`config.mk`:
```
export PLATFORM = ihp-sg13g2
export DESIGN_NAME = wb_stage
export DESIGN_NICKNAME = d
export VERILOG_FILES = /design/src/rtl/tartaruga_pkg.sv /design/src/rtl/wb_stage_regfile.sv /design/src/rtl/wb_stage.sv
export SDC_FILE = /design/constraint.sdc
export NUM_CORES = 2
export LEC_CHECK = 0
export BUFFER_PORTS_ARGS = -buffer_cell sg13g2_buf_1
export CAP_MARGIN = 10
export CORE_MARGIN = 20
export CORE_UTILIZATION = 30
export DETAILED_ROUTE_END_ITERATION = 16
export GPL_TIMING_DRIVEN = 0
export SLEW_MARGIN = 20
export SYNTH_ARGS = -nofsm -noshare
export SYNTH_HDL_FRONTEND = slang
export SYNTH_HIERARCHICAL = 1
export SYNTH_SLANG_ARGS = --single-unit
```
`constraint.sdc`:
```
create_clock -name clk_i -period 4.7 [get_ports clk_i]
set_input_delay 1.41 -clock clk_i [delete_from_list [all_inputs] [get_ports clk_i]]
set_output_delay 1.41 -clock clk_i [all_outputs]
set_load 0.1 [all_outputs]
```
`src/rtl/tartaruga_pkg.sv`:
```
// Shared types and constants for the tartaruga pipeline.
// This file holds the stage-boundary structs seen by the write-back stage.
package tartaruga_pkg;

   localparam int NUM_REGS  = 32;
   localparam int XLEN      = 32;
   localparam int INSTRET_W = 64;

   typedef logic [XLEN-1:0] bus32_t;
   typedef logic [4:0]      reg_addr_t;

   // Decoded instruction fields that survive down to write-back.
   typedef struct packed {
      reg_addr_t rd;
      logic      write_reg;
   } instr_t;

   // Everything the mem stage hands to write-back for one instruction.
   typedef struct packed {
      bus32_t result;
      instr_t instr;
      logic   branch_taken;
      bus32_t branched_pc;
   } mem_to_wb_t;

   // A retiring instruction updates the register file only when it targets a real register.
   function automatic logic writes_reg(input logic commit, input instr_t instr);
      return commit & instr.write_reg & (instr.rd != '0);
   endfunction

endpackage

```
`src/rtl/wb_stage_regfile.sv`:
```
// Architectural register file: one write port, two combinational read ports.
// x0 is never written and always reads as zero.
// Optional feature macro: TARTARUGA_WB_BYPASS_EN (write-through bypass on the read ports).
module regfile
   import tartaruga_pkg::*;
(
   input  logic      clk,
   input  logic      rst_n,
   input  logic      write_en,
   input  reg_addr_t write_addr,
   input  bus32_t    write_data,
   input  reg_addr_t read_addr1,
   input  reg_addr_t read_addr2,
   output bus32_t    read_data1,
   output bus32_t    read_data2
);

   bus32_t regs [NUM_REGS];

   // Storage update: write_en already excludes x0, so entry 0 stays at its reset value.
   always_ff @(posedge clk or negedge rst_n) begin
      if (!rst_n) begin
         for (int i = 0; i < NUM_REGS; i++) begin
            regs[i] <= '0;
         end
      end else if (write_en) begin
         regs[write_addr] <= write_data;
      end
   end

   // Read port 1: stored value, optionally overridden by the same-cycle write, x0 forced to zero.
   always_comb begin
      read_data1 = regs[read_addr1];
`ifdef TARTARUGA_WB_BYPASS_EN
      if (write_en && (write_addr == read_addr1)) begin
         read_data1 = write_data;
      end
`endif
      if (read_addr1 == '0) begin
         read_data1 = '0;
      end
   end

   // Read port 2: same rules as port 1.
   always_comb begin
      read_data2 = regs[read_addr2];
`ifdef TARTARUGA_WB_BYPASS_EN
      if (write_en && (write_addr == read_addr2)) begin
         read_data2 = write_data;
      end
`endif
      if (read_addr2 == '0) begin
         read_data2 = '0;
      end
   end

endmodule

```
`src/rtl/wb_stage.sv`:
```
// Write-back stage: retires the instruction arriving from mem, commits its result
// to the register file, pulses a branch redirect to fetch and counts retirements.
// Optional feature macro: TARTARUGA_WB_BYPASS_EN (handled inside regfile).
module wb_stage
   import tartaruga_pkg::*;
(
   input  logic                 clk_i,
   input  logic                 rstn_i,
   input  mem_to_wb_t           mem_to_wb_i,
   input  logic                 valid_i,
   input  logic                 flush_i,
   input  logic [4:0]           rs1_addr_i,
   input  logic [4:0]           rs2_addr_i,
   output logic [XLEN-1:0]      rs1_data_o,
   output logic [XLEN-1:0]      rs2_data_o,
   output logic                 redirect_valid_o,
   output logic [XLEN-1:0]      redirect_pc_o,
   output logic                 commit_valid_o,
   output logic [INSTRET_W-1:0] instret_o
);

   logic                 commit;
   logic                 reg_write;
   logic                 take_branch;
   logic                 redirect_valid;
   bus32_t               redirect_pc;
   logic                 commit_valid;
   logic [INSTRET_W-1:0] instret;

   // A flush squashes the instruction even when valid is high.
   always_comb begin
      commit      = valid_i & ~flush_i;
      reg_write   = writes_reg(commit, mem_to_wb_i.instr);
      take_branch = commit & mem_to_wb_i.branch_taken;
   end

   regfile u_regfile (
      .clk        (clk_i),
      .rst_n      (rstn_i),
      .write_en   (reg_write),
      .write_addr (mem_to_wb_i.instr.rd),
      .write_data (mem_to_wb_i.result),
      .read_addr1 (rs1_addr_i),
      .read_addr2 (rs2_addr_i),
      .read_data1 (rs1_data_o),
      .read_data2 (rs2_data_o)
   );

   // Redirect: one-cycle valid pulse; the target is kept after the pulse ends.
   always_ff @(posedge clk_i or negedge rstn_i) begin
      if (!rstn_i) begin
         redirect_valid <= 1'b0;
         redirect_pc    <= '0;
      end else begin
         redirect_valid <= take_branch;
         if (take_branch) begin
            redirect_pc <= mem_to_wb_i.branched_pc;
         end
      end
   end

   // Retirement bookkeeping: registered commit flag and a free-running wrapping counter.
   always_ff @(posedge clk_i or negedge rstn_i) begin
      if (!rstn_i) begin
         commit_valid <= 1'b0;
         instret      <= '0;
      end else begin
         commit_valid <= commit;
         instret      <= instret + {{(INSTRET_W-1){1'b0}}, commit};
      end
   end

   assign redirect_valid_o = redirect_valid;
   assign redirect_pc_o    = redirect_pc;
   assign commit_valid_o   = commit_valid;
   assign instret_o        = instret;

endmodule

```
**Word level (Yosys, flattened, before mapping)**

Cells that the tools add are included.

- Register bits: 1,122
- Input bits: 85
- Word-level logic and storage cells: 64

- Multiplexer cells: 11
- $lt $le $gt $ge: 4
- Add/sub/neg operators: 1
- Reduce and logical (&&, ||, !) cells: 4
- Bitwise logic cells: 8

Operator list:

| cell | count |
|---|---|
| $bwmux 1024 | 1 |
| $bmux 32 s5 | 2 |
| $mux 32 | 7 |
| $demux 32 s5 | 1 |
| $add 64x1->64 | 1 |
| $ge 6x6->1 const B | 3 |
| $not 5->6 | 3 |
| $logic_not 5->1 | 2 |
| $lt 6x1->1 const B | 1 |
| $reduce_bool 5->1 | 1 |
| $and 1x1->1 | 4 |
| $logic_and 1x1->1 | 1 |
| $not 1->1 | 1 |

**Depth between registers and ports, before layout**

- Word-level depth: 6
- Mapped depth: 10

**By module**

The synthesis kept the hierarchy.

By module, submodules not included:

| module | instances | area an instance (um^2) | cells each |
|---|---|---|---|
| regfile | 1 | 102,559.3 | 3,767 |
| wb_stage | 1 | 7,785.6 | 338 |

**Worst setup path after synthesis**

Ideal clock, no wire load.

- Path type: input to output
- Start: in rs1_addr_i[2]
- End: out rs1_data_o[18]
- Path buffers: 4
- Cell stages on the path: 7
- Setup slack: 0.302 ns
- Arrival time: 2.988 ns
- Cell sequence: buf_8 > buf_16 > buf_16 > buf_4 > mux4_1 > a221oi_1 > a221oi_1

- Word-level cells in the longest chain between the ends: 5

Ends and longest elaborated chain:

| what | RTL line | source |
|---|---|---|
| from (decl) | wb_stage.sv:12 | `input logic [4:0] rs1_addr_i,` |
| $not 5->6 (implied by the code) | wb_stage_regfile.sv:33 | `read_data1 = regs[read_addr1];` |
| $bmux 32 s5 | wb_stage_regfile.sv:33 |  |
| $mux 32 (implied by the code) (2 in a row) | wb_stage_regfile.sv:33 |  |
| $mux 32 * | wb_stage_regfile.sv:39 | `if (read_addr1 == '0) begin` |
| to (decl) | wb_stage.sv:14 | `output logic [XLEN-1:0] rs1_data_o,` |

Mark *: on every way between the ends. The rest lies on a longest branch, timed or not. The select of a mux whose other input is x is not followed.

**Worst setup path after layout**

- Start: in rs2_addr_i[1]
- End: out rs2_data_o[3]

- Word-level cells in the longest chain between the ends: 5

Ends and longest elaborated chain:

| what | RTL line | source |
|---|---|---|
| from (decl) | wb_stage.sv:13 | `input logic [4:0] rs2_addr_i,` |
| $not 5->6 (implied by the code) | wb_stage_regfile.sv:46 | `read_data2 = regs[read_addr2];` |
| $bmux 32 s5 | wb_stage_regfile.sv:46 |  |
| $mux 32 (implied by the code) (2 in a row) | wb_stage_regfile.sv:46 |  |
| $mux 32 * | wb_stage_regfile.sv:52 | `if (read_addr2 == '0) begin` |
| to (decl) | wb_stage.sv:15 | `output logic [XLEN-1:0] rs2_data_o,` |

Marked as above.

==> flow_summary.json <==
{
  "routabilityCongestion": 0.5409,
  "crit_path_max_incr_delay_ns": 0.28,
  "cts.htree.levels": 5,
  "initialDrtViolationCount": 6087,
  "period_share": 1.006,
  "syn-cell-area_um2": 110300,
  "finalCriticalPeriod_ns": 4.727,
  "vias_per_cell": 9.121,
  "final_util": 0.3510,
  "fmax_ghz": 0.2116,
  "syn_nets": 4190,
  "netlist_top_cells_area": "dfrbpq_1 50%, mux2_1 21%, mux4_1 15%",
  "dp_hpwl_um": 335100,
  "worstHoldPathType": "reg -> reg",
  "pin_count": 247,
  "startpoint_type": "input port",
  "drc_errors": 0,
  "crit_path_frequent_cell": "buf_8",
  "synth.most_common_cell": "mux2_1",
  "clk_path_buf_depth": 4,
  "antenna_found_initial": 19,
  "fp-row-count": 159,
  "fin_area_um2": 127900,
  "tap_cells": 0,
  "tns_ns": -0.04745,
  "synth_flop_cell": "dfrbpq_1",
  "synth.yosys.seq_area_share": 0.4981,
  "fin_ws_ns": -0.02662,
  "crit_path_end_kind": "output pin",
  "critPathMaxFanout": 8,
  "power.density_nw_per_um2": 213.3,
  "placed_area_um2": 116100,
  "dp_worst_setup_slack_ns": -2.773,
  "worst-path-buf-inv": 7,
  "timing.hold.ws_ns": 0.2843,
  "cts-root-buf": "buf_16",
  "wl_metal3_um": 196200,
  "syn_inst": 4105,
  "drt-metal2-wl_um": 166800,
  "slew_headroom": 0.6430,
  "worstPathRequired_ns": 3.29,
  "path_clk_slew_ns": 0.02,
  "syn_area_per_cell_um2": 26.88,
  "drv_slew": 0,
  "postRouteAntennaNets": 0,
  "synth.distinct_cells": 39,
  "synthDominantCellAreaShare": 0.4981,
  "max-cap-violations": 0,
  "synth_common_cells": "1262 x mux2_1, 1122 x dfrbpq_1, 446 x mux4_1, 172 x buf_8, 149 x buf_1",
  "worstMarginPinSlew_ns": 0.8952,
  "clock_skew_ns": 0.009718,
  "dr.pass1.iters": 5,
  "cts_hold_buf": 0,
  "grt_pass1_wl_um": 543800,
  "yosys_register_bits": 1122,
  "grt-ovfl-total": 0,
  "die_y_um": 646.5,
  "drv_fanout": 2,
  "portBuffers": 206,
  "fin_nets": 5203,
  "cp_top_family": "buffers and inverters",
  "status": "finished, violations left",
  "drive_gt1_frac": 0.1637,
  "grt_max_degree": 17,
  "cp.arrival_ns": 3.32,
  "track_usage": 0.1280,
  "route.vias.total": 46862,
  "grt_pass1_vias": 44984,
  "synth_top_cell_by_area": "dfrbpq_1",
  "setup_viol": 2,
  "area_growth_syn_to_layout_pct": 15.88,
  "clock_latency_ns": 0.44,
  "peakVddDrop_mv": 4.274,
  "cp_cell_sequence": "buf_4, buf_8, buf_8, buf_4, buf_8, buf_2, mux4_1, nand2_1, nand4_1, and3_2, buf_2",
  "hold_viol": 0,
  "core_um2": 364400,
  "crit_type": "in -> out",
  "initial_core_util": 0.3029,
  "wl_per_cell_um": 83.36,
  "failed_checks": "fanout limit, setup timing",
  "dieWidth_um": 646.5,
  "dieArea_um2": 417900,
  "routed-wl-metal4_um": 50370,
  "leakagePower_nw": 15860,
  "cts_tree": "built",
  "cts_buffers": 190,
  "rsz0062_at_grt": "false",
  "wl_um": 428300,
  "yosysWarnings": 4,
  "cts.sinks": 1122,
  "slowest_stage": "buf_2"
}
==> path summary, 6_finish.rpt <==
kind / cells after the start / endpoint / from / slack [ns]
min reg2reg: 1 / instret_o[63] / instret_o[63] / 0.28
min: 1 / instret_o[63] / instret_o[63] / 0.28
min in group asynchronous: 3 / u_regfile/regs[485] / rstn_i / 1.78
max: 11 / rs2_data_o[3] / rs2_addr_i[1] / -0.03
max in group asynchronous: 7 / u_regfile/regs[621] / rstn_i / 1.60
max reg2reg: 7 / instret_o[62] / instret_o[10] / 2.77
==> state kept, by name, indices dropped and copies added, names as in the netlist <==
name / flops
u_regfile/regs: 1024
instret_o: 64
commit_valid_o: 1
redirect_valid_o: 1
redirect_pc_o: 32
==> power breakdown <==
part | internal [W] | total, W | switching, W
Combinational | 0.00142 | 0.00328 | 0.00185
Sequential | 0.0140 | 0.0144 | 0.000417
Clock | 0.00632 | 0.00962 | 0.00329
==> layer usage <==
| metal | GRT usage | share of wire |
|---|---|---|
| Metal3 | 0.2161 | 0.46 |
| Metal4 | 0.02915 | 0.12 |
| Metal2 | 0.2591 | 0.39 |
| Metal5 | 0.01242 | 0.035 |
==> area by class of cell <==
cell class,instances,area [µm²]
multi-input combinational,2476,47980
timing repair buffer,824,7914
buffer,480,7557
antenna,8,43.55
fill,21744,236500
inverter,24,161.5
clock buffer,204,9253
sequential,1122,54970
==> logic make-up after synthesis <==
group           count (synthesis)  share of synthesized area
compound gates                227                    0.02325
xor+xnor                       64                   0.008419
buf+inv                       507                    0.06753
flops                        1122                     0.4981
mux                          1708                     0.3615
simple gates                  477                    0.04116
==> metrics by stage <==
step | total power, W | instances
5_1_grt | 0.02762 | 5130
6_report | 0.02727 | 5138
3_3_place_gp | 0.01854 | 4311
4_1_cts | 0.02703 | 5123
2_1_floorplan | 0.01632 | 4105
3_5_place_dp | 0.01756 | 4894
==> what timing repair did <==
| item | in CTS | in global routing |
|---|---|---|
| setup buffers | 28 | 9 |
| resized for setup | 408 | 41 |
| setup endpoints to repair | 64 | 36 |
| pin swaps | 12 | 11 |
| cloned | 0 | 0 |
==> cell usage in the layout, fill, tap and decap left out, types with 21 or more instances in the layout <==
master	count
buf_4	140
dfrbpq_1	1122
nor2_1	57
nand2b_1	21
buf_1	725
buf_8	199
xor2_1	28
a22oi_1	135
nand3_1	60
inv_1	22
buf_2	204
o21ai_1	30
nand2_1	130
mux4_1	446
a221oi_1	45
mux2_1	1262
nand4_1	60
xnor2_1	36
and3_1	30
buf_16	240
(Power assumes the default switching activity.)
